`config.mk`:
```
export PLATFORM = asap7
export DESIGN_NAME = stage_if_flat
export DESIGN_NICKNAME = d
export VERILOG_FILES = /design/src/rtl/stage_if_pkg.sv /design/src/rtl/stage_if_if.sv /design/src/rtl/stage_if_icache.sv /design/src/rtl/stage_if.sv /design/src/flat_wrapper.sv
export SDC_FILE = /design/constraint.sdc
export NUM_CORES = 1
export LEC_CHECK = 0
export BUFFER_PORTS_ARGS = -buffer_cell BUFx2_ASAP7_75t_R
export CORE_MARGIN = 2
export CORE_UTILIZATION = 40
export CORNER = WC
export CTS_CLUSTER_SIZE = 40
export DETAILED_ROUTE_END_ITERATION = 6
export PLACE_DENSITY = 0.64
export SYNTH_ARGS = -nofsm -noshare
export SYNTH_HDL_FRONTEND = slang
export SYNTH_SLANG_ARGS = --single-unit
export TNS_END_PERCENT = 100
```
`constraint.sdc`:
```
# times in ps, capacitances in fF
create_clock -name clk -period 780 [get_ports clk]
set_input_delay 39 -clock clk [delete_from_list [all_inputs] [get_ports clk]]
set_output_delay 39 -clock clk [all_outputs]
set_load 1 [all_outputs]
```
`src/rtl/stage_if_pkg.sv`:
```
// rtl/stage_if_pkg.sv - shared widths, state encodings and bubble word for the fetch stage
package stage_if_pkg;

    localparam int InstAddrBus = 32;
    localparam int InstBus     = 32;

    typedef enum logic [1:0] {
        IF_IDLE = 2'd0,
        IF_WAIT = 2'd1,
        IF_PEND = 2'd2
    } if_state_e;

    localparam logic [InstBus-1:0] ZeroWord = 32'h0;

    // Branch targets are always word aligned; the two low bits are dropped.
    function automatic logic [InstAddrBus-1:0] word_align(input logic [InstAddrBus-1:0] addr);
        return {addr[InstAddrBus-1:2], 2'b00};
    endfunction

endpackage

```
`src/rtl/stage_if_if.sv`:
```
// rtl/stage_if_if.sv - word-fetch bus between the fetch stage and the memory controller
interface stage_if_if;
    import stage_if_pkg::*;

    logic                   mem_req_o;
    logic [InstAddrBus-1:0] mem_addr_o;
    logic                   mem_done_i;
    logic [InstBus-1:0]     mem_inst_i;

    modport master (
        output mem_req_o,
        output mem_addr_o,
        input  mem_done_i,
        input  mem_inst_i
    );

    modport slave (
        input  mem_req_o,
        input  mem_addr_o,
        output mem_done_i,
        output mem_inst_i
    );

endinterface

```
`src/rtl/stage_if_icache.sv`:
```
// rtl/stage_if_icache.sv - direct-mapped one-word-per-line instruction cache (if_icache)
module if_icache
    import stage_if_pkg::*;
#(
    parameter int LINES = 128
) (
    input  logic               clk,
    input  logic               rst_n,
    input  logic [29:0]        rd_word,
    output logic               hit,
    output logic [InstBus-1:0] rd_data,
    input  logic               wr_en,
    input  logic [29:0]        wr_word,
    input  logic [InstBus-1:0] wr_data
);

    localparam int IDX_W = $clog2(LINES);
    localparam int TAG_W = 30 - IDX_W;

    logic [LINES-1:0]   valid;
    logic [TAG_W-1:0]   tags [LINES];
    logic [InstBus-1:0] data [LINES];

    logic [IDX_W-1:0] rd_idx;
    logic [TAG_W-1:0] rd_tag;
    logic [IDX_W-1:0] wr_idx;
    logic [TAG_W-1:0] wr_tag;

    assign rd_idx = rd_word[IDX_W-1:0];
    assign rd_tag = rd_word[29:IDX_W];
    assign wr_idx = wr_word[IDX_W-1:0];
    assign wr_tag = wr_word[29:IDX_W];

    // Only the valid bits need clearing; tag/data act as plain RAM.
    always_ff @(posedge clk or negedge rst_n) begin
        if (!rst_n) begin
            valid <= '0;
        end else if (wr_en) begin
            valid[wr_idx] <= 1'b1;
        end
    end

    always_ff @(posedge clk) begin
        if (wr_en) begin
            tags[wr_idx] <= wr_tag;
            data[wr_idx] <= wr_data;
        end
    end

    assign hit     = valid[rd_idx] && (tags[rd_idx] == rd_tag);
    assign rd_data = data[rd_idx];

endmodule

```
`src/rtl/stage_if.sv`:
```
// rtl/stage_if.sv - RV32I instruction-fetch stage; define ICACHE_EN to build the instruction cache
module stage_if
    import stage_if_pkg::*;
#(
    parameter int                     ICACHE_LINES = 128,
    parameter logic [InstAddrBus-1:0] RESET_PC     = 32'h0
) (
    input  logic                   clk,
    input  logic                   rst_n,
    input  logic                   rdy,
    input  logic                   stall_i,
    input  logic                   branch_enable_i,
    input  logic [InstAddrBus-1:0] branch_addr_i,
    stage_if_if.master             mem,
    output logic [InstAddrBus-1:0] pc_o,
    output logic [InstBus-1:0]     inst_o
);

    if_state_e              state;
    logic [InstAddrBus-1:0] pc;
    logic [InstBus-1:0]     pend_inst;
    logic                   discard;
    logic                   mem_req;
    logic [InstAddrBus-1:0] mem_addr;
    logic [InstAddrBus-1:0] pc_q;
    logic [InstBus-1:0]     inst_q;

    logic                   branch_taken;
    logic [InstAddrBus-1:0] branch_target;
    logic                   cache_hit;
    logic [InstBus-1:0]     cache_data;
    logic                   unused_branch_lsbs;

    assign branch_taken       = branch_enable_i && !stall_i;
    assign branch_target      = word_align(branch_addr_i);
    assign unused_branch_lsbs = ^branch_addr_i[1:0];

`ifdef ICACHE_EN
    logic fill_en;

    // Fills happen on every completed fetch, including discarded ones.
    assign fill_en = rdy && (state == IF_WAIT) && mem.mem_done_i;

    if_icache #(.LINES(ICACHE_LINES)) u_icache (
        .clk     (clk),
        .rst_n   (rst_n),
        .rd_word (pc[31:2]),
        .hit     (cache_hit),
        .rd_data (cache_data),
        .wr_en   (fill_en),
        .wr_word (mem_addr[31:2]),
        .wr_data (mem.mem_inst_i)
    );
`else
    localparam int unused_icache_lines = ICACHE_LINES;
    assign cache_hit  = 1'b0;
    assign cache_data = ZeroWord;
`endif

    always_ff @(posedge clk or negedge rst_n) begin
        if (!rst_n) begin
            state     <= IF_IDLE;
            pc        <= RESET_PC;
            pend_inst <= ZeroWord;
            discard   <= 1'b0;
            mem_req   <= 1'b0;
            mem_addr  <= '0;
            pc_q      <= '0;
            inst_q    <= ZeroWord;
        end else if (rdy) begin
            unique case (state)
                IF_IDLE: begin
                    if (branch_taken) begin
                        pc     <= branch_target;
                        pc_q   <= '0;
                        inst_q <= ZeroWord;
                    end else if (cache_hit) begin
                        if (!stall_i) begin
                            pc_q   <= pc;
                            inst_q <= cache_data;
                            pc     <= pc + 32'd4;
                        end
                    end else begin
                        mem_req  <= 1'b1;
                        mem_addr <= pc;
                        state    <= IF_WAIT;
                        if (!stall_i) begin
                            pc_q   <= '0;
                            inst_q <= ZeroWord;
                        end
                    end
                end

                IF_WAIT: begin
                    if (mem.mem_done_i) begin
                        mem_req <= 1'b0;
                        state   <= IF_IDLE;
                        // A redirect landing on the completion edge squashes the word too.
                        if (discard || branch_taken) begin
                            discard <= 1'b0;
                            if (branch_taken) begin
                                pc <= branch_target;
                            end
                            if (!stall_i) begin
                                pc_q   <= '0;
                                inst_q <= ZeroWord;
                            end
                        end else if (!stall_i) begin
                            pc_q   <= mem_addr;
                            inst_q <= mem.mem_inst_i;
                            pc     <= mem_addr + 32'd4;
                        end else begin
                            pend_inst <= mem.mem_inst_i;
                            state     <= IF_PEND;
                        end
                    end else begin
                        if (branch_taken) begin
                            discard <= 1'b1;
                            pc      <= branch_target;
                        end
                        if (!stall_i) begin
                            pc_q   <= '0;
                            inst_q <= ZeroWord;
                        end
                    end
                end

                IF_PEND: begin
                    if (!stall_i) begin
                        state <= IF_IDLE;
                        if (branch_enable_i) begin
                            pc     <= branch_target;
                            pc_q   <= '0;
                            inst_q <= ZeroWord;
                        end else begin
                            pc_q   <= pc;
                            inst_q <= pend_inst;
                            pc     <= pc + 32'd4;
                        end
                    end
                end

                default: state <= IF_IDLE;
            endcase
        end
    end

    assign mem.mem_req_o  = mem_req;
    assign mem.mem_addr_o = mem_addr;
    assign pc_o           = pc_q;
    assign inst_o         = inst_q;

endmodule

```
`src/flat_wrapper.sv`:
```
// flat-port wrapper written by rule: the top's interface ports become plain ports
module stage_if_flat import stage_if_pkg::*;
#(
    parameter int                     ICACHE_LINES = 128,
    parameter logic [InstAddrBus-1:0] RESET_PC     = 32'h0
)
  (clk, rst_n, rdy, stall_i, branch_enable_i, branch_addr_i, pc_o, inst_o, mem_mem_req_o, mem_mem_addr_o, mem_mem_done_i, mem_mem_inst_i);
  stage_if_if mem_i ();
  input  logic clk;
  input  logic rst_n;
  input  logic rdy;
  input  logic stall_i;
  input  logic branch_enable_i;
  input  logic [InstAddrBus-1:0] branch_addr_i;
  output logic [InstAddrBus-1:0] pc_o;
  output logic [InstBus-1:0] inst_o;
  output wire logic [$bits(mem_i.mem_req_o)-1:0] mem_mem_req_o;
  output wire logic [$bits(mem_i.mem_addr_o)-1:0] mem_mem_addr_o;
  input wire logic [$bits(mem_i.mem_done_i)-1:0] mem_mem_done_i;
  input wire logic [$bits(mem_i.mem_inst_i)-1:0] mem_mem_inst_i;
  assign mem_mem_req_o = mem_i.mem_req_o;
  assign mem_mem_addr_o = mem_i.mem_addr_o;
  assign mem_i.mem_done_i = mem_mem_done_i;
  assign mem_i.mem_inst_i = mem_mem_inst_i;
  stage_if #(.ICACHE_LINES(ICACHE_LINES), .RESET_PC(RESET_PC)) u_core (.clk(clk), .rst_n(rst_n), .rdy(rdy), .stall_i(stall_i), .branch_enable_i(branch_enable_i), .branch_addr_i(branch_addr_i), .mem(mem_i), .pc_o(pc_o), .inst_o(inst_o));
endmodule
```
# Word level (Yosys, flattened, before mapping)
# Index checks and enable logic that the tools add are counted.
# W data, S select, Z words.
classes:
  reduce_logical: 13
  n_eq_ne: 7
  mux: 35
  add_sub_neg: 2
  bitwise_logic: 2
op_table:
  columns: ["cell", "count"]
  rows:
  - ["$mux W32", 20]
  - ["$pmux W32 S3", 3]
  - ["$add A32 B3 Y32 const B", 2]
  - ["$reduce_and A4 Y1", 4]
  - ["$mux W2", 5]
  - ["$ne A2 B2 Y1 const B", 3]
  - ["$pmux W2 S3", 1]
  - ["$mux W1", 5]
  - ["$reduce_and A5 Y1", 1]
  - ["$ne A4 B3 Y1 const B", 1]
  - ["$reduce_bool A2 Y1", 2]
  - ["$reduce_and A3 Y1", 1]
  - ["$reduce_bool A3 Y1", 1]
  - ["$eq A2 B1 Y1 const B", 1]
  - ["$eq A2 B2 Y1 const B", 1]
  - ["$logic_not A2 Y1", 1]
  - ["$ne A2 B1 Y1 const B", 1]
  - ["$not A1 Y1", 2]
  - ["$pmux W1 S2", 1]
  - ["$logic_and A1 B1 Y1", 1]
  - ["$logic_not A1 Y1", 1]
  - ["$logic_or A1 B1 Y1", 1]
word_totals:
  out_inout_bits: 97
  reg_bits: 164

# Longest topological paths before layout
# Gate-level depths: netlist (run 1).
logic_depth:
  ltp_word: 6
  mapped_depth: 9
  ltp_nobuf: 6

# Worst setup path after synthesis (run 1)
# Ideal clock, no wire load.
synth_path:
  path_kind: "register to register"
  from: "register u_core.pc[5]"
  to: "register u_core.pc[25]"
  setup_ps: 38.6
  slack_ps: 213.0
  stages_incl_launch_ff: 10
  arrival_ps: 528.4
  required_time_ps: 741.4
  path_cell_list: "DFFASRHQNx1 -> BUFx3 -> OR5x1 -> OR4x1 -> BUFx6f -> BUFx3 -> OR3x1 -> AND2x2 -> OA211x2 -> AOI21x1"
synth_between:
  elab_chain_len: 4
synth_rtl:
  columns: ["element", "line", "text"]
  rows:
  - ["from (decl)", "stage_if.sv:20", "logic [InstAddrBus-1:0] pc;"]
  - ["from (signal assigned)", "stage_if.sv:74", "pc <= branch_target;"]
  - ["from (signal assigned)", "stage_if.sv:81", "pc <= pc + 32'd4;"]
  - ["from (signal assigned)", "stage_if.sv:102", "pc <= branch_target;"]
  - ["$add A32 B3 Y32", null, null]
  - ["$mux W32", "stage_if.sv:131", "if (branch_enable_i) begin"]
  - ["$mux W32", "stage_if.sv:129", "if (!stall_i) begin"]
  - ["$pmux W32 S3", "stage_if.sv:71", "unique case (state)"]
# Every way passes these cells. The select of a mux whose other input is x is not followed.
# A chain may end at the register's enable or synchronous reset.

# Worst setup path in the final report (run 1)
layout_path:
  from: "register u_core.pc[4]"
  to: "register u_core.pc[29]"
# Same word-level chain as after synthesis.

==> flow_summary.yaml, run 1 <==
run_status:
  run_status: "finished, final reports clean"
logic_synthesis:
  yosys.area.top_type_share_pct: 42.31
  yosysTopAreaCell: "DFFASRHQNx1_ASAP7_75t_R"
  post_synth.cell_area_avg_sq_um: 0.1393
  synth_common_cells: "DFFASRHQNx1_ASAP7_75t_R, INVx1_ASAP7_75t_R, BUFx2_ASAP7_75t_R"
  synthesis.instances: 1055
  mappedNetlistArea_sq_um: 146.9
  postSynth.topFlopCell: "DFFASRHQNx1_ASAP7_75t_R"
  netlist_top_cells_area: "DFFASRHQNx1_ASAP7_75t_R, OAI22x1_ASAP7_75t_R, OA33x2_ASAP7_75t_R"
  yosys.cell_count.top_type: "DFFASRHQNx1_ASAP7_75t_R"
  asyncSetResetFlopFracSynth_pct: 100.0
  postSynthRegisterBits: 164
  seq_area_frac_synth_pct: 42.31
  synth_cell_types: 35
  synth.yosys.warnings: 1
routing:
  detail_route.vias_per_cell: 7.816
  drt_drc_violations_left: 0
  vias: 12500
  detail-route-antenna-nets: 0
  first_pass_iters: 4
  avgRoutedWirePerCell_um: 2.650
  detail_route.iter0.violations: 322
  totalWireLength_um: 4238
clock_network:
  tritoncts: "built"
  post-cts-setup-buffers: 0
  clk_sinks: 164
  tritoncts.num_buffers: 17
  path_clk_slew_ps: 28
  h-tree-depth: 4
  worst_skew_pair.late_latency_ps: 131
  cts_root_buf: "BUFx4_ASAP7_75t_R"
  buffer_levels_on_the_longest_clock_path: 2
critical_path:
  cp_data_required_time_ps: 898
  critPathMostFrequentCell: "OR5x1_ASAP7_75t_R"
  critical_path.top_delay_family: "simple AND/OR/NAND/NOR gates"
  start_kind: "register"
  number_of_buffer_and_inverter_stages_on_the_critical_path: 0
  cp-end-kind: "register"
  critical_path_arrival_ps: 769
  max_stage_delay_ps: 141
  worstPathMaxFanout: 17
  cp_cell_sequence: "OR5x1, OR4x1, OR3x1, AND2x2, OR5x1, OA211x2"
  timing.critical_path.slowest_stage_cell: "OR4x1_ASAP7_75t_R"
  timing.setup.critical_path_class: "register to register"
floorplan:
  die_area_sq_um: 536.6
  die_height_um: 23.17
  top_level_ports: 167
  design.core.area_sq_um: 360.3
  initial_utilization_pct: 40.78
  horizontal_die_dimension_um: 23.17
  placementRows: 70
sta:
  maxSlewHeadroom_pct: 16.55
  report.final.hold_viol_count: 0
  worst_slew_pin_slew_ps: 267.1
  maxClockFrequency_mhz: 1535
  accumulated_negative_setup_slack_ps: 0
  timing_max_transition_violations_final: 0
  holdWs_ps: 6.163
  setup_viols_final: 0
  finalCriticalPeriod_ps: 651.5
  timing.final.crit_share_pct: 83.52
  rsz0062_at_grt: "no"
  clock_tree_skew_after_final_layout_ps: 9.355
cells_and_area:
  antennaDiodeCount: 0
  final_core_util_pct: 50.03
  final_layout_size_suffix_gt1_share_pct: 37.22
  final_area_sq_um: 180.2
  nets: 1516
  area.growth.synth_to_final_pct: 22.68
  layout.filler_cells: 1928
grt:
  vias_in_the_first_global_route: 11410
  grt.overflow.total: 0
  grt_use_total_pct: 9.327
  grt_first_pass_wirelength_um: 6411
  grt_start_max_net_pins: 70
hold_path:
  hold_path.class: "input port to register"
flow_run:
  max_cap_violations: 0
placement:
  gp_routability_congestion: 0.5607
  detailed_place.area_sq_um: 164.4
  portBuffers: 164
  place_hpwl_um: 2769
pwr:
  leakagePower_nw: 1705
  cellPowerDensity_nw_per_um2: 6158
  ir_drop_mv: 2.081
[layout make-up]
type	instances	area [sq um]	share of cell area, %
multi-input cells	627	69.98	38.83
flip-flops and latches	164	62.17	34.49
clock buffers	19	3.616	2.006
clock inverters	13	2.683	1.488
repair buffers	315	23.66	13.13
inverters	157	6.867	3.810
tie cells	164	7.173	3.980
well taps	140	4.082	2.265
[path summary, 6_finish.rpt]
check,slack [ps],cells after the start,start,endpoint
max in group asynchronous,642,5,rst_n,u_core.pc[26]
setup reg to reg,129,6,u_core.pc[4],u_core.pc[29]
setup / recovery,129,6,u_core.pc[4],u_core.pc[29]
hold / removal,6,5,branch_addr_i[12],u_core.pc[12]
hold reg to reg,82,1,u_core.inst_o[25],u_core.inst_o[25]
min in group asynchronous,16,5,rst_n,u_core.pc_o[24]
[cell families after synthesis]
family	share of synthesized area, %
XOR/XNOR	2.074
flip-flops	42.31
buffers and inverters	10.03
AND/OR/NAND/NOR	15.22
other	0.02977
AO/OA/AOI/OAI	30.33
[worst reg2reg max path: stages, from the launching register on]
cell and delay (ps):
DFFASRHQNx1_ASAP7_75t_R 135, OR5x1_ASAP7_75t_R 114, OR4x1_ASAP7_75t_R 142, OR3x1_ASAP7_75t_R 85, AND2x2_ASAP7_75t_R 35, OR5x1_ASAP7_75t_R 72
OA211x2_ASAP7_75t_R 56
[layout by cell type (no fill, tap or decap), types with 3 or more instances in the layout]
cell and n:
BUFx10_ASAP7_75t_R 16, XOR2x2_ASAP7_75t_R 4, BUFx6f_ASAP7_75t_R 4, AOI22x1_ASAP7_75t_R 5, AO21x1_ASAP7_75t_R 73, OA33x2_ASAP7_75t_R 63, OR2x2_ASAP7_75t_R 6, OA21x2_ASAP7_75t_R 61
OAI21x1_ASAP7_75t_R 25, OAI22x1_ASAP7_75t_R 68, AOI221x1_ASAP7_75t_R 4, AOI21x1_ASAP7_75t_R 8, AND2x2_ASAP7_75t_R 20, NOR2x1_ASAP7_75t_R 40, OR3x1_ASAP7_75t_R 39, AO32x1_ASAP7_75t_R 13
XNOR2x2_ASAP7_75t_R 15, AO221x1_ASAP7_75t_R 13, BUFx2_ASAP7_75t_R 304, INVx1_ASAP7_75t_R 157, TIEHIx1_ASAP7_75t_R 164, BUFx5_ASAP7_75t_R 4, BUFx8_ASAP7_75t_R 3, OA211x2_ASAP7_75t_R 19
DFFASRHQNx1_ASAP7_75t_R 164, OA22x2_ASAP7_75t_R 5, OR5x1_ASAP7_75t_R 12, AND3x1_ASAP7_75t_R 26, AND4x1_ASAP7_75t_R 3, CKINVDCx6p67_ASAP7_75t_R 4, NAND2x1_ASAP7_75t_R 67, OR4x1_ASAP7_75t_R 28
[registers in the layout (all words and copies together), names as in the netlist]
register,cells
u_core.mem.mem_req_o,1
u_core.pc_o,32
u_core.pend_inst,32
u_core.inst_o,32
u_core.discard,1
u_core.mem.mem_addr_o,32
u_core.state,2
u_core.pc,32
[per-layer routing]
metal	routed length, um	track usage (%)	part of all wire, %
M2	1538	21.36	36
M3	2054	18.89	48
M4	522	3.305	12
M5	115	1.870	2.7
M6	8	0	0.19
M7	0	0	0
[per-stage QoR]
stage          std cells   power, W  worst slack [ps]
6_report            1599   0.001110             128.5
5_1_grt             1599   0.001152             115.5
4_1_cts             1597   0.001112             134.6
3_5_place_dp        1437  0.0009117             144.3
3_3_place_gp        1437  0.0009065             148.8
2_1_floorplan       1218  0.0007994             213.0
[report_power, final]
| part | switching (W) | leakage, nW | total (W) | internal, W |
|---|---|---|---|---|
| Combinational | 0.000244 | 1230 | 0.000514 | 0.000268 |
| Clock | 0.0000864 | 97.6 | 0.000171 | 0.0000845 |
| Sequential | 0.000110 | 380 | 0.000425 | 0.000315 |
[what timing repair did]
| action | in CTS | in global routing |
|---|---|---|
| hold buffers | 128 | 2 |
| setup endpoints to repair | 0 | 0 |
| endpoints found under the hold margin | 147 | 2 |
(Power assumes the default switching activity.)
==> inputs of run 2 (changes only) <==
Settings changed: PLACE_DENSITY 0.64 to 0.66.
Clock period 780 ps to 525 ps, I/O delays scaled along.
==> run 2 against run 1 <==
  * Worst setup slack worse by 120 ps
  * Clock-buffer cell count increased by 4
  * Cell area rose by 4.5%
  * Largest power group unchanged
==> flow_summary.yaml, run 2 (synthesis results as in run 1) <==
sta:
  worst_slew_pin_slew_ps: 258.3
  report.final.hold_viol_count: 0
  accumulated_negative_setup_slack_ps: 0
  setup_viols_final: 0
  maxClockFrequency_mhz: 1947
  rsz0062_at_grt: "no"
  timing_max_transition_violations_final: 0
  finalCriticalPeriod_ps: 513.5
  clock_tree_skew_after_final_layout_ps: 9.229
  timing.final.crit_share_pct: 97.81
  maxSlewHeadroom_pct: 19.28
critical_path:
  critical_path.top_delay_family: "simple AND/OR/NAND/NOR gates"
  reg2reg_depth: 7
  setup.reg_to_reg.worst_slack_ps: 12
  cp_data_required_time_ps: 622
  timing.setup.critical_path_class: "register to register"
  max_stage_delay_ps: 94
  start_kind: "register"
  cp-end-kind: "register"
  worstPathMaxFanout: 7
  critical_path_arrival_ps: 611
  regToRegEndpoint: "u_core.pc[22]"
  timing.critical_path.slowest_stage_cell: "DFFASRHQNx1_ASAP7_75t_R"
  timing.rr.start: "u_core.pc[6]"
  cp-startpoint: "u_core.pc[6]"
  number_of_buffer_and_inverter_stages_on_the_critical_path: 1
  cp_cell_sequence: "OR5x1, OR4x2, BUFx2, OR4x1, OAI22x1, AO221x1, AO32x1"
routing:
  vias: 13140
  m3_wirelength_um: 2143
  first_pass_iters: 4
  avgRoutedWirePerCell_um: 2.513
  m4_wirelength_um: 543
  detail_route.iter0.violations: 442
  drt_drc_violations_left: 0
  m2_length_um: 1513
  totalWireLength_um: 4323
  detail-route-antenna-nets: 0
  detail_route.vias_per_cell: 7.640
cells_and_area:
  area.growth.synth_to_final_pct: 28.16
  final_layout_size_suffix_gt1_share_pct: 42.15
  final_area_sq_um: 188.3
  commonest_cells_after_routing_fill_and_taps_aside: "BUFx2_ASAP7_75t_R, DFFASRHQNx1_ASAP7_75t_R, TIEHIx1_ASAP7_75t_R"
  antennaDiodeCount: 0
  layout_commonest_cell: "BUFx2_ASAP7_75t_R"
  nets: 1637
placement:
  portBuffers: 164
  gp_routability_congestion: 0.5947
  detailed_place.area_sq_um: 170.1
  place_hpwl_um: 2983
clock_network:
  buffer_levels_on_the_longest_clock_path: 2
  worst_skew_pair.late_latency_ps: 130
  clk_sinks: 164
  path_clk_slew_ps: 24
  tritoncts.num_buffers: 17
  cts_root_buf: "BUFx4_ASAP7_75t_R"
  tritoncts: "built"
  h-tree-depth: 4
hold_path:
  hold_path.class: "input port to async pin"
grt:
  grt_start_max_net_pins: 72
  grt_use_total_pct: 9.473
  grt_first_pass_wirelength_um: 6536
  grt.overflow.total: 0
  vias_in_the_first_global_route: 11700
floorplan:
  horizontal_die_dimension_um: 23.17
  placementRows: 70
  die_height_um: 23.17
  top_level_ports: 167
  die_area_sq_um: 536.6
  design.core.area_sq_um: 360.3
  initial_utilization_pct: 40.78
pwr:
  ir_drop_mv: 2.822
  totalPowerFinal_w: 0.001709
  cellPowerDensity_nw_per_um2: 9074
  leakagePower_nw: 1847
flow_run:
  max_cap_violations: 0
run_status:
  run_status: "finished, final reports clean"
==> run 2: changes by cell type in the layout (fill, tap and decap cells not counted), sizes merged <==
cell / delta
INV: +1
BUF: +125
CKINVDC: -5
==> run 2: area by class of cell <==
class	count	area [sq um]
Fill cell	1888	172.0
Multi-Input combinational cell	627	70.01
Sequential cell	164	62.17
Timing Repair Buffer	436	32.72
Tie cell	164	7.173
Inverter	157	6.867
Clock buffer	23	4.243
Tap cell	140	4.082
Clock inverter	9	1.035
==> run 2: worst max path at each step <==
stage	end	slack (ps)	depth (start not counted)
finish	u_core.pc[22]	12	7
global route	u_core.pc[29]	0.4	7
CTS	u_core.pc[16]	5	7
detailed placement	u_core.pc[16]	9	7
global placement	u_core.pc[16]	10	7
floorplan	u_core.pc[27]	-32	9
==> run 2: metrics by stage <==
step / hold slack (ps) / cells / setup slack (ps) / utilization, %
after floorplan: -1.998 / 1218 / -32.08 / -
after global placement: 57.54 / 1513 / 10.20 / 47.22
after detailed placement: 57.43 / 1513 / 8.696 / 47.22
after CTS: 0.1624 / 1706 / 4.610 / 51.97
after global routing: 0.6050 / 1720 / 0.3939 / 52.27
final: 5.054 / 1720 / 11.51 / 52.27
==> run 2: metal layers <==
layer,share of wire [%],vias to the layer above,track usage [%]
M2,35,7284,21.46
M1,-,4656,-
M7,0,-,0
M5,2.8,0,2.212
M6,0,0,0
M4,13,110,3.053
M3,50,1090,19.38
==> run 2: what timing repair did <==
item / in CTS / in global routing
setup buffers: 0 / 1
hold endpoints to repair: 167 / 14
setup endpoints to repair: 0 / 5
hold buffers: 161 / 13
==> run 2: power by group <==
group	leakage [nW]	total (W)	internal (W)	switching [W]
clock network	99.1	0.000256	0.000136	0.000119
logic	1370	0.000883	0.000440	0.000441
registers	380	0.000570	0.000468	0.000102
total	1850	0.00171	0.00104	0.000663
==> run 2: worst min-delay path, delay by kind of cell <==
family,cells,cell delay [ps]
buffers and inverters,5,147
